--- config.mk ---
export PLATFORM = asap7
export DESIGN_NAME = task1
export DESIGN_NICKNAME = d
export VERILOG_FILES = /design/src/rtl/task1_pkg.sv /design/src/rtl/task1_if.sv /design/src/rtl/task1_init.sv /design/src/rtl/task1_s_mem.sv /design/src/rtl/task1.sv
export SDC_FILE = /design/constraint.sdc
export NUM_CORES = 1
export LEC_CHECK = 0
export ABC_CLOCK_PERIOD_IN_PS = 210
export BUFFER_PORTS_ARGS = -buffer_cell BUFx2_ASAP7_75t_R
export CAP_MARGIN = 20
export CORE_MARGIN = 2
export CORE_UTILIZATION = 40
export CORNER = TC
export CTS_CLUSTER_SIZE = 12
export DETAILED_ROUTE_END_ITERATION = 10
export PLACE_DENSITY = 0.78
export SLEW_MARGIN = 20
export SYNTH_ARGS = -nofsm -noshare
export SYNTH_HDL_FRONTEND = slang
export SYNTH_SLANG_ARGS = --single-unit
--- constraint.sdc ---
# times in ps, capacitances in fF
create_clock -name CLOCK_50 -period 210 [get_ports CLOCK_50]
set_clock_uncertainty 10 [all_clocks]
set_input_delay 42 -clock CLOCK_50 [delete_from_list [all_inputs] [get_ports CLOCK_50]]
set_output_delay 42 -clock CLOCK_50 [all_outputs]
set_load 1 [all_outputs]
--- src/rtl/task1_pkg.sv ---
`default_nettype none
// ============================================================================
//  Module   : task1_pkg
//  Purpose  : Shared types and constants for the ARC4 state-array initialiser.
//             Holds the init-engine state encoding and the memory geometry.
//  Ports    : none (package)
//  Revision : 1.0  initial release
// ============================================================================
package task1_pkg;

    localparam int MEM_DEPTH = 256;
    localparam int DATA_W    = 8;
    localparam int ADDR_W    = 8;

    // The counter is one bit wider than the address so that the last index
    // (255) is an exact compare rather than an 8-bit overflow test.
    localparam int                CNT_W    = 9;
    localparam logic [CNT_W-1:0]  LAST_CNT = 9'(MEM_DEPTH - 1);

    typedef enum logic [1:0] {
        IDLE  = 2'd0,
        WRITE = 2'd1,
        DONE  = 2'd2
    } init_state_t;

endpackage : task1_pkg
`default_nettype wire

--- src/rtl/task1_if.sv ---
`default_nettype none
// ============================================================================
//  Module   : task1_if
//  Purpose  : Bundle between the top-level controller and the init engine.
//  Signals  : en      start request (controller -> engine)
//             rdy     engine idle and able to accept en
//             addr    memory write address
//             wrdata  memory write data
//             wren    memory write enable
//             done    one-cycle pulse while the engine sits in DONE
//  Modports : master = controller side, slave = init engine side
//  Revision : 1.0  initial release
// ============================================================================
interface task1_if;
    import task1_pkg::*;

    logic              en;
    logic              rdy;
    logic [ADDR_W-1:0] addr;
    logic [DATA_W-1:0] wrdata;
    logic              wren;
    logic              done;

    modport master (
        output en,
        input  rdy,
        input  addr,
        input  wrdata,
        input  wren,
        input  done
    );

    modport slave (
        input  en,
        output rdy,
        output addr,
        output wrdata,
        output wren,
        output done
    );

endinterface : task1_if
`default_nettype wire

--- src/rtl/task1_init.sv ---
`default_nettype none
// ============================================================================
//  Module   : init
//  Purpose  : Fills the state array with the identity permutation s[i] = i.
//             On an accepted start request it writes one location per cycle,
//             addresses 0..255, then spends one cycle in DONE and returns to
//             IDLE.
//  Ports    : clk   in   clock
//             rst   in   synchronous active-high reset
//             bus   slave side of task1_if (en, rdy, addr, wrdata, wren, done)
//  Revision : 1.0  initial release
// ============================================================================
module init
    import task1_pkg::*;
(
    input  wire logic clk,
    input  wire logic rst,
    task1_if.slave    bus
);

    init_state_t       state_q, state_d;
    logic [CNT_W-1:0]  cnt_q,   cnt_d;

    always_ff @(posedge clk) begin
        if (rst) begin
            state_q <= IDLE;
            cnt_q   <= '0;
        end else begin
            state_q <= state_d;
            cnt_q   <= cnt_d;
        end
    end

    always_comb begin
        state_d    = state_q;
        cnt_d      = cnt_q;
        bus.rdy    = 1'b0;
        bus.wren   = 1'b0;
        bus.done   = 1'b0;
        bus.addr   = cnt_q[ADDR_W-1:0];
        bus.wrdata = cnt_q[DATA_W-1:0];

        case (state_q)
            IDLE: begin
                bus.rdy = 1'b1;
                if (bus.en) begin
                    cnt_d   = '0;
                    state_d = WRITE;
                end
            end

            WRITE: begin
                // Start requests here are ignored: no restart mid-fill.
                bus.wren = 1'b1;
                cnt_d    = cnt_q + 9'd1;
                if (cnt_q == LAST_CNT) begin
                    state_d = DONE;
                end
            end

            DONE: begin
                bus.done = 1'b1;
                state_d  = IDLE;
            end

            default: begin
                state_d = IDLE;
            end
        endcase
    end

endmodule : init
`default_nettype wire

--- src/rtl/task1_s_mem.sv ---
`default_nettype none
// ============================================================================
//  Module   : s_mem
//  Purpose  : 256x8 single-port synchronous RAM, vendor-style wrapper.
//             Write-enabled store on the rising clock edge, registered read.
//             Contents are never reset.
//  Ports    : address[7:0] in   word address
//             clock        in   clock
//             data[7:0]    in   write data
//             wren         in   write enable
//             q[7:0]       out  registered read data
//  Revision : 1.0  initial release
// ============================================================================
module s_mem
    import task1_pkg::*;
(
    input  wire logic [ADDR_W-1:0] address,
    input  wire logic              clock,
    input  wire logic [DATA_W-1:0] data,
    input  wire logic              wren,
    output logic      [DATA_W-1:0] q
);

    logic [DATA_W-1:0] mem_q [MEM_DEPTH];

    always_ff @(posedge clock) begin
        if (wren) begin
            mem_q[address] <= data;
        end
        q <= mem_q[address];
    end

endmodule : s_mem
`default_nettype wire

--- src/rtl/task1.sv ---
`default_nettype none
// ============================================================================
//  Module   : task1
//  Purpose  : Board top for the ARC4 state-array initialiser. After reset is
//             released it issues a single start pulse to the init engine,
//             which fills memory s with s[i] = i. A sticky flag records
//             completion.
//  Ports    : CLOCK_50     in   system clock
//             KEY[3:0]     in   KEY[3] active-low reset, others unused
//             SW[9:0]      in   unused
//             HEX0..HEX5   out  seven-segment, active-low, held blank
//             LEDR[9:0]    out  [0] engine ready, [1] init done, [9:2] zero
//  Revision : 1.0  initial release
// ============================================================================
module task1
    import task1_pkg::*;
(
    input  wire logic       CLOCK_50,
    input  wire logic [3:0] KEY,
    input  wire logic [9:0] SW,
    output logic      [6:0] HEX0,
    output logic      [6:0] HEX1,
    output logic      [6:0] HEX2,
    output logic      [6:0] HEX3,
    output logic      [6:0] HEX4,
    output logic      [6:0] HEX5,
    output logic      [9:0] LEDR
);

    localparam logic [6:0] HEX_BLANK = 7'b1111111;

    logic rst;
    assign rst = ~KEY[3];

    // en is kept under this exact name so it can be reached hierarchically.
    logic en,        en_d;
    logic started_q, started_d;
    logic done_q,    done_d;

    task1_if bus ();

    assign bus.en = en;

    init u_init (
        .clk (CLOCK_50),
        .rst (rst),
        .bus (bus)
    );

    logic [DATA_W-1:0] q;

    s_mem s (
        .address (bus.addr),
        .clock   (CLOCK_50),
        .data    (bus.wrdata),
        .wren    (bus.wren),
        .q       (q)
    );

    // started_q marks that the post-reset cycle has passed, so en can only
    // ever be high in the very first cycle after reset release.
    always_comb begin
        started_d = 1'b1;
        en_d      = ~started_q & bus.rdy;
        done_d    = done_q | bus.done;
    end

    always_ff @(posedge CLOCK_50) begin
        if (rst) begin
            en        <= 1'b0;
            started_q <= 1'b0;
            done_q    <= 1'b0;
        end else begin
            en        <= en_d;
            started_q <= started_d;
            done_q    <= done_d;
        end
    end

    assign HEX0 = HEX_BLANK;
    assign HEX1 = HEX_BLANK;
    assign HEX2 = HEX_BLANK;
    assign HEX3 = HEX_BLANK;
    assign HEX4 = HEX_BLANK;
    assign HEX5 = HEX_BLANK;
    assign LEDR = {8'b0, done_q, bus.rdy};

    logic unused_ok;
    assign unused_ok = &{1'b0, KEY[2:0], SW, q};

endmodule : task1
`default_nettype wire

**Word level (Yosys, flattened, before mapping)**

Cells that the tools add are included.

- Register bits: 14
- Input port bits: 15
- Output and inout bits: 52
- Word-level logic and storage cells: 26

- Add/sub/neg operators: 1
- Equal/unequal tests: 5
- Mux-type cells: 8
- Bitwise logic cells: 3
- Reduce and logical (&&, ||, !) cells: 4

Operators by type and width:

| cell | number |
|---|---|
| 9-bit one-hot mux with 2 select lines | 1 |
| 9-bit by 1-bit adder with 9-bit output, second input constant | 1 |
| 9-bit by 8-bit == test with 1-bit output, second input constant | 1 |
| 9-bit two-way mux | 1 |
| 2-bit two-way mux | 2 |
| 2-bit one-hot mux with 2 select lines | 1 |
| 2-bit AND reduction | 2 |
| 1-bit two-way mux | 3 |
| 2-bit by 1-bit == test with 1-bit output, second input constant | 1 |
| 2-bit == test, second input constant | 1 |
| 2-bit logical NOT | 1 |
| 2-bit by 1-bit inequality test with 1-bit output, second input constant | 1 |
| 2-bit inequality test, second input constant | 1 |
| 2-bit nonzero test | 1 |
| 1-bit AND | 1 |
| 1-bit NOT | 1 |
| 1-bit bitwise OR | 1 |

**Depth between registers and ports, before layout**

Gate-level depths: netlist of the first run.

- Word-level depth: 3
- Depth in mapped cells: 5
- Mapped depth without buffers: 4

**Cells and area by module**

Synthesis of the first run repeated with hierarchy kept, for this count alone.

- Cell total of the unflattened synthesis: 146
- Area, all modules: 14.595 µm²

Modules (own cells, without submodules):

| module | instances | cells an instance | area an instance (µm²) | seq. area each (µm²) |
|---|---|---|---|---|
| init | 1 | 84 | 9.477 | 3.208 |
| task1 | 1 | 62 | 5.118 | 0.875 |

**Worst setup path after synthesis of the first run**

No wires, ideal clock.

- Path type: reg-to-reg
- From: register u_init.cnt_q[1]
- To: register u_init.cnt_q[6]
- Library setup time: 20.2 ps
- Data arrival time: 209.2 ps
- Data required time: 179.8 ps
- Slack: -29.3 ps
- Cell stages (with the launch flop): 5
- Path buffers: 0
- Period minus slack after synthesis: 239.3 ps
- Path through: DFFHQNx1 -> OR4x2 -> OR5x1 -> NAND2x1 -> OA211x2

- Cells in the longest elaborated chain, start to end: 2

RTL lines:

| item | line | text |
|---|---|---|
| from (decl) | task1_init.sv:22 | `logic [CNT_W-1:0] cnt_q, cnt_d;` |
| from (signal assigned) | task1_init.sv:30 | `cnt_q <= cnt_d;` |
| 9-bit by 1-bit adder with 9-bit output | task1_init.sv:55 | `cnt_d = cnt_q + 9'd1;` |
| 9-bit one-hot mux with 2 select lines | task1_init.sv:43 | `case (state_q)` |

Every way passes these cells.
A chain may end at the register's enable or synchronous reset.

**Worst setup path after layout of the first run**

- From: register u_init.cnt_q[1]
- To: register u_init.cnt_q[7]

Same word-level chain as after synthesis.

==> results of run 1 <==
## how the worst max path moves through the flow
stage / end / slack (ps)
global placement: u_init.cnt_q[6]$_SDFFE_PN0P_ / -13
detailed placement: u_init.cnt_q[6]$_SDFFE_PN0P_ / -14
global route: u_init.cnt_q[8]$_SDFFE_PN0P_ / -17
floorplan: u_init.cnt_q[6]$_SDFFE_PN0P_ / -25
finish: u_init.cnt_q[7]$_SDFFE_PN0P_ / -15
CTS: u_init.cnt_q[7]$_SDFFE_PN0P_ / -14
## flip-flops by register name (all words and copies together), names as in the netlist
signal / count
bus.en: 1
started_q: 1
done_q: 1
u_init.state_q: 2
u_init.cnt_q: 9
## final cells by class
class                   instances  area [sq um]  area share (%)
well taps                      40          1.17            7.70
inverters                      13         0.569            3.75
flip-flops and latches         14          4.08            26.9
clock buffers                   4         0.335            2.21
tie cells                      50          2.19            14.4
multi-input cells              49          5.06            33.4
repair buffers                 19          1.75            11.5
## layout by cell type (no fill, tap or decap), types with 3 or more instances in the layout
cell,instances
TIELOx1,8
AND4x1,4
AND3x1,7
AO21x1,7
AND2x2,4
OA211x2,3
TIEHIx1,42
OA21x2,4
INVx1,13
DFFHQNx1,14
BUFx2,5
OR3x1,3
BUFx3,15
## repair_timing
item / 4_1_cts / 5_1_grt
setup endpoints to repair: 6 / 9
hold buffers: 0 / 0
gates cloned: 0 / 0
endpoints found under the hold margin: 0 / 0
setup buffers: 2 / 4
resized for setup: 2 / 4
pin swaps: 2 / 4
## through the flow
step                setup slack [ps]  util (%)  setup TNS [ps]  std cells  hold slack, ps
floorplan                      -25.4         -           -65.5        180            21.4
global placement               -13.3      45.3           -35.3        180            41.9
detailed placement             -13.7      45.3           -36.7        180            43.0
CTS                            -13.9      47.2           -51.6        186            19.3
global route                   -16.8      49.0           -70.4        189            18.1
finish                         -15.2      49.0           -51.5        189            20.2
## metal layers
| metal | vias up | wire length, um |
|---|---|---|
| M7 | - | 0 |
| M2 | 451 | 96 |
| M1 | 366 | - |
| M4 | 36 | 28 |
| M5 | 0 | 26 |
| M3 | 73 | 146 |
| M6 | 0 | 0 |
## power groups by stage
stage	clock [uW]	sequential, uW	combinational [uW]
3_5_place_dp	0	84.3	21.0
5_1_grt	53.0	80.8	28.5
4_1_cts	50.2	80.7	22.2
3_3_place_gp	0	84.2	20.7
6_report	49.7	80.8	26.2
2_1_floorplan	0	84.9	32.5
## kinds of logic (layout without fill, tap and decap cells)
family | after synthesis | count (layout) | synth area share (%)
AO/OA/AOI/OAI | 18 | 18 | 14.3
buffers and inverters | 67 | 36 | 33.4
flip-flops | 14 | 14 | 30.2
other | 2 | 50 | 0.647
AND/OR/NAND/NOR | 31 | 31 | 21.4
==> flow_summary.ini, run 1 <==
[outcome]
outcome = finished with violations
violations = negative setup slack

[cells_and_area]
antenna_cells = 0
nNetsFinal = 165
area_delta_synth_final_pct = 12.1
fillCellCount = 158
fin_area_sq_um = 15.1
drive_above_1_share_pct = 29.5

[detailed_routing]
avgRoutedWirePerCell_um = 1.58
first_pass_iters = 2
drt-total-wl_um = 298
drt.antenna.violating_nets = 0
drtIter0Drc = 18
viasPerCell = 4.90
vias = 926
drc = 0

[floorplan]
start_util_pct = 43.7
fp.coreArea_sq_um = 30.9
die_x_um = 9.81
rows = 20
die_h_um = 9.81
ioPinCount = 67
die_area_sq_um = 96.3

[yosys]
syn_area_sq_um = 13.5
yosys_warnings = 1
syn_area_per_cell_sq_um = 0.102
yosysTopAreaCellShare_pct = 30.2
synthMostInstantiatedCell = BUFx2
synthCells = 132
async_flop_share_pct = 0
synth_commonest_cells = BUFx2, DFFHQNx1, INVx1
yosysSeqAreaShare_pct = 30.2
synthFlopType = DFFHQNx1
yosysTopAreaCell = DFFHQNx1
synth_cell_types = 24
ys_ff_latch = 14
synthTopCellsByArea = DFFHQNx1, BUFx2, AND3x1

[global_route]
grt-ovfl-total = 0
grt_start_max_net_pins = 14
grtUsagem3_pct = 7.18
grt.m2_usage_pct = 6.18
busiest_layer = M3
gr-usage-m4_pct = 2.45
track_usage_pct = 3.66
first_global_vias = 866
grt_pass1_wl_um = 445

[flow_run]
max_cap_violations = 0

[setup_path]
end_kind = flop
start_kind = flop
cp.depth = 4
reg2reg_depth = 4
reg2reg_from = u_init.cnt_q[1]$_SDFFE_PN0P_
rrSetupSlack_ps = -15
crit_required_ps = 240
path_class = flop to flop
cpMaxStageDelayCell = OR4x2
crit_arrival_ps = 255
critical-path-top-delay-family = simple AND/OR/NAND/NOR gates
cpPeakStageDelay_ps = 58
worstPathCellList = OR4x2, OR4x1, AND3x1, AO221x2
crit_start = u_init.cnt_q[1]$_SDFFE_PN0P_
crit_fanout = 7
rr_endpoint = u_init.cnt_q[7]$_SDFFE_PN0P_
path_buf_inv = 0

[power]
power_uw = 157
power_switching_uw = 43.7
p_clk_share_pct = 31.7
swShare_pct = 27.9
p_comb_share_pct = 16.8
p_per_area_nw_per_um2 = 10300
max-vdd-ir-drop_v = 0.00714
power.internal_uw = 113
power.leakage_uw = 0.0133
sequentialPowerShare_pct = 51.5

[worst_hold_path]
holdPathStages = 2
hp-start = KEY[3]
min_to = u_init.state_q[1]$_SDFFE_PN0P_
hold_class = input port to flop

[sta]
finalHoldViolCount = 0
setup_viol = 6
period_minus_slack_ps = 225
finalWorstSetupSlack_ps = -15.2
fmax_mhz = 4440
worst_slew_pin_slew_ps = 55.6
rsz0062_at_grt = true
drv_slew = 0
slew-limit-headroom_pct = 82.6
fin_crit_sh_pct = 107

[clock_network]
cts_made_buffers = 3
cts-root-buf = BUFx2
insertion_delay_ps = 43
clkTransAtPathRegs_ps = 27
h-tree-depth = 1
clock_path_buffers = 2
cts_sinks = 14
cts_tree = built

[place]
post_dp_cell_area_sq_um = 14.0
gp_congestion = 0.479
port_buffers = 3
dp_hpwl_um = 248
Power figures use the tool's default switching activity.
==> run 2: changes to the inputs <==
- ABC_CLOCK_PERIOD_IN_PS: 210 -> 273
- CORE_UTILIZATION: 40 -> 47
- PLACE_DENSITY: 0.78 -> 0.85
- clock period: 210 -> 273 ps (I/O delays scaled with it)
==> flow_summary.ini, run 2 (same netlist as run 1, synthesis figures left out) <==
[clock_network]
cts_tree = built
cts_resized = 0
cts_sinks = 14
cts_setup_buffers = 0
holdBufCountCts = 0
cts_made_buffers = 3
h-tree-depth = 1
cts-root-buf = BUFx2
clkTransAtPathRegs_ps = 26
clock_path_buffers = 2
insertion_delay_ps = 44

[setup_path]
crit_arrival_ps = 269
start_kind = flop
crit_required_ps = 296
end_kind = flop
path_class = flop to flop
crit_fanout = 8

[detailed_routing]
drtIter0Drc = 15
first_pass_iters = 3
avgRoutedWirePerCell_um = 1.58
viasPerCell = 5.10
wl_m4_um = 36
wl_m3_um = 133
drc = 0
highest_layer = M5
vias = 878
drt-total-wl_um = 272
drt.antenna.violating_nets = 0
wl_m2_um = 84

[global_route]
grt-ovfl-total = 0
grt_pass1_wl_um = 433
track_usage_pct = 3.82
grt_start_max_net_pins = 19
first_global_vias = 861

[cells_and_area]
area_delta_synth_final_pct = -0.758
mostFrequentLayoutCells = TIEHIx1, DFFHQNx1, INVx1, TIELOx1
final_common_cell = TIEHIx1
top_regs = u_init.cnt_q x9, u_init.state_q x2
largest_reg_flops = 9
drive_above_1_share_pct = 20.1
nNetsFinal = 150
top_register = u_init.cnt_q
antenna_cells = 0

[sta]
period_minus_slack_ps = 246
setup_viol = 0
fmax_mhz = 4060
whs_ps = 21.9
slew-limit-headroom_pct = 78.0
finalHoldViolCount = 0
setup_tns_ps = 0
worst_slew_pin_slew_ps = 70.4
drv_slew = 0
fin_crit_sh_pct = 90.2
rsz0062_at_grt = false

[worst_hold_path]
hold_class = input port to flop

[place]
gp_congestion = 0.484
dp_hpwl_um = 230
port_buffers = 3

[floorplan]
die_area_sq_um = 87.6
start_util_pct = 49.8
fp.coreArea_sq_um = 27.1
ioPinCount = 67
rows = 19
die_h_um = 9.36
die_x_um = 9.36

[power]
max-vdd-ir-drop_v = 0.00420
power.leakage_uw = 0.00975
p_per_area_nw_per_um2 = 8710

[outcome]
outcome = complete, no violations

[flow_run]
max_cap_violations = 0
[run 2: layout make-up]
type                            instances  area [sq um]
Tie cell                               50          2.19
Multi-Input combinational cell         49          4.83
Fill cell                             153          13.7
Sequential cell                        14          4.08
Clock buffer                            4         0.335
Tap cell                               38          1.11
Inverter                               13         0.569
Timing Repair Buffer                    4         0.306
[run 2: path summary, 6_finish.rpt]
kind | from | end | slack (ps) | cells after the start
hold / removal | KEY[3] | started_q$_DFF_P_ | 22 | 1
setup / recovery | u_init.cnt_q[1]$_SDFFE_PN0P_ | u_init.cnt_q[6]$_SDFFE_PN0P_ | 27 | 4
setup reg to reg | u_init.cnt_q[1]$_SDFFE_PN0P_ | u_init.cnt_q[6]$_SDFFE_PN0P_ | 27 | 4
hold reg to reg | started_q$_DFF_P_ | bus.en$_SDFF_PN0_ | 42 | 1
[run 2: report_power, final]
part,leakage (uW),internal (uW),switching (uW)
Sequential,0.00309,61.5,1.06
Combinational,0.00632,4.58,11.3
Clock,0.000341,18.0,20.4
[run 2: per-stage QoR]
step	cell area [sq um]	utilization, %	instances	total power [uW]	setup WS (ps)
finish	13.4	49.4	172	117	26.8
global route	13.4	49.4	172	122	18.5
CTS	13.4	49.4	172	116	26.7
detailed placement	13.1	48.2	168	80.1	25.5
global placement	13.1	48.2	168	79.8	26.2
floorplan	15.6	-	180	90.2	33.7
[run 2: worst max-delay path, cell delays in order, from the launching register on]
cell and delay (ps):
DFFHQNx1 70, OR4x2 63, OR5x1 53, NAND2x1 12, OA211x2 28
[run 2: per-layer routing]
metal | GRT usage [%] | vias up
M3 | 7.56 | 77
M7 | 0 | -
M1 | - | 336
M6 | 0 | 0
M4 | 2.96 | 36
M2 | 6.62 | 429
M5 | 1.59 | 0
==> run 3: changes to the inputs <==
- ABC_CLOCK_PERIOD_IN_PS: 273 -> 200
- CORE_UTILIZATION: 47 -> 40
- PLACE_DENSITY: 0.85 -> 0.78
- clock period: 273 -> 200 ps (I/O delays scaled with it)
==> flow_summary.ini, run 3 (same netlist as run 1, synthesis figures left out) <==
[outcome]
outcome = finished with violations
violations = negative setup slack

[power]
p_per_area_nw_per_um2 = 9900
swShare_pct = 28.9
sequentialPowerShare_pct = 54.8
p_comb_share_pct = 18.7
max-vdd-ir-drop_v = 0.00482
power_switching_uw = 44.7
p_clk_share_pct = 26.4
power.internal_uw = 110
power.leakage_uw = 0.0142

[detailed_routing]
drt.antenna.violating_nets = 0
drc = 0
drt-total-wl_um = 311
viasPerCell = 5.12
avgRoutedWirePerCell_um = 1.60
wl_m4_um = 34
first_pass_iters = 2
drtIter0Drc = 18
wl_m2_um = 97
wl_m3_um = 155
vias = 994

[cells_and_area]
final_common_cell = TIEHIx1
stdcell_count = 194
fillCellCount = 153
drive_above_1_share_pct = 33.8
top_register = u_init.cnt_q
mostFrequentLayoutCells = TIEHIx1, BUFx3, DFFHQNx1, INVx1, TIELOx1
top_regs = u_init.cnt_q x9, u_init.state_q x2
nNetsFinal = 171
final-seq-area_sq_um = 4.08
multi_input_area_sq_um = 5.26
antenna_cells = 0
largest_reg_flops = 9
area_delta_synth_final_pct = 15.7

[sta]
fmax_mhz = 4410
setup_tns_ps = -142
rsz0062_at_grt = true
period_minus_slack_ps = 227
setup_viol = 11
drv_slew = 0
worst_slew_pin_slew_ps = 44.1
slew-limit-headroom_pct = 86.2
fin_crit_sh_pct = 113
whs_ps = 19.1
finalHoldViolCount = 0
finalWorstSetupSlack_ps = -26.8

[setup_path]
start_kind = flop
reg2reg_from = u_init.cnt_q[0]$_SDFFE_PN0P_
crit_fanout = 6
crit_start = u_init.cnt_q[0]$_SDFFE_PN0P_
reg2reg_depth = 4
cpPeakStageDelay_ps = 57
rrSetupSlack_ps = -27
path_class = flop to flop
worstPathCellList = OR4x2, OR4x1, AND3x1, AO221x2
crit_required_ps = 229
cpMaxStageDelayCell = OR4x2
rr_endpoint = u_init.cnt_q[7]$_SDFFE_PN0P_
critical-path-top-delay-family = simple AND/OR/NAND/NOR gates
cp.depth = 4
end_kind = flop
crit_arrival_ps = 256
path_buf_inv = 0

[worst_hold_path]
holdPathStages = 2
hold_class = input port to flop
min_to = u_init.state_q[1]$_SDFFE_PN0P_
hp-start = KEY[3]

[place]
dp_hpwl_um = 253
gp_congestion = 0.482
port_buffers = 3
dp_cells = 183

[floorplan]
die_area_sq_um = 96.3
ioPinCount = 67
die_h_um = 9.81
die_x_um = 9.81
start_util_pct = 43.7
rows = 20
fp.coreArea_sq_um = 30.9

[clock_network]
clock_path_buffers = 2
holdBufCountCts = 0
h-tree-depth = 1
insertion_delay_ps = 42
cts_sinks = 14
cts_made_buffers = 3
clkTransAtPathRegs_ps = 25
cts-root-buf = BUFx2
cts_tree = built

[global_route]
track_usage_pct = 3.87
grt_start_max_net_pins = 14
first_global_vias = 971
grt-ovfl-total = 0
grt_pass1_wl_um = 477

[flow_run]
max_cap_violations = 0
## run 3: worst max path at each step
stage               slack (ps)                      endpoint
floorplan                  -35  u_init.cnt_q[6]$_SDFFE_PN0P_
global placement           -23  u_init.cnt_q[6]$_SDFFE_PN0P_
detailed placement         -26  u_init.cnt_q[6]$_SDFFE_PN0P_
CTS                        -26  u_init.cnt_q[7]$_SDFFE_PN0P_
global route               -30  u_init.cnt_q[7]$_SDFFE_PN0P_
finish                     -27  u_init.cnt_q[7]$_SDFFE_PN0P_
## run 3: per-layer routing
layer | part of all wire, % | global-route usage, %
M7 | 0 | 0
M2 | 31 | 6.39
M5 | 7.4 | 1.98
M4 | 11 | 2.49
M3 | 50 | 8.02
M6 | 0 | 0
## run 3: power by group through the flow
stage | Sequential [uW] | Clock, uW | Combinational [uW]
after floorplan | 89.2 | 0 | 34.9
after global placement | 88.6 | 0 | 23.2
after detailed placement | 88.6 | 0 | 23.5
after CTS | 85.0 | 41.3 | 27.0
after global routing | 85.1 | 43.7 | 31.2
final | 84.9 | 41.0 | 29.0
## run 3: repair_timing
item | CTS | global route
setup buffers | 7 | 0
gates cloned | 1 | 0
pin swaps | 5 | 3
gates resized for setup | 7 | 1
setup endpoints to repair | 9 | 12
## run 3: per-stage QoR
stage               power [uW]  setup slack, ps  cell area, sq um  utilization (%)
detailed placement         112            -25.7              14.4             46.6
CTS                        153            -26.1              15.6             50.4
floorplan                  124            -35.4              15.7                -
global placement           112            -23.5              14.4             46.6
global route               160            -30.1              15.6             50.6
finish                     155            -26.8              15.6             50.6
## run 3: layout make-up
cell class,instances,area share (%)
Inverter,13,3.82
Sequential cell,14,26.1
Clock buffer,3,1.40
Multi-Input combinational cell,50,33.6
Tie cell,50,14.0
Timing Repair Buffer,24,13.6
Tap cell,40,7.46
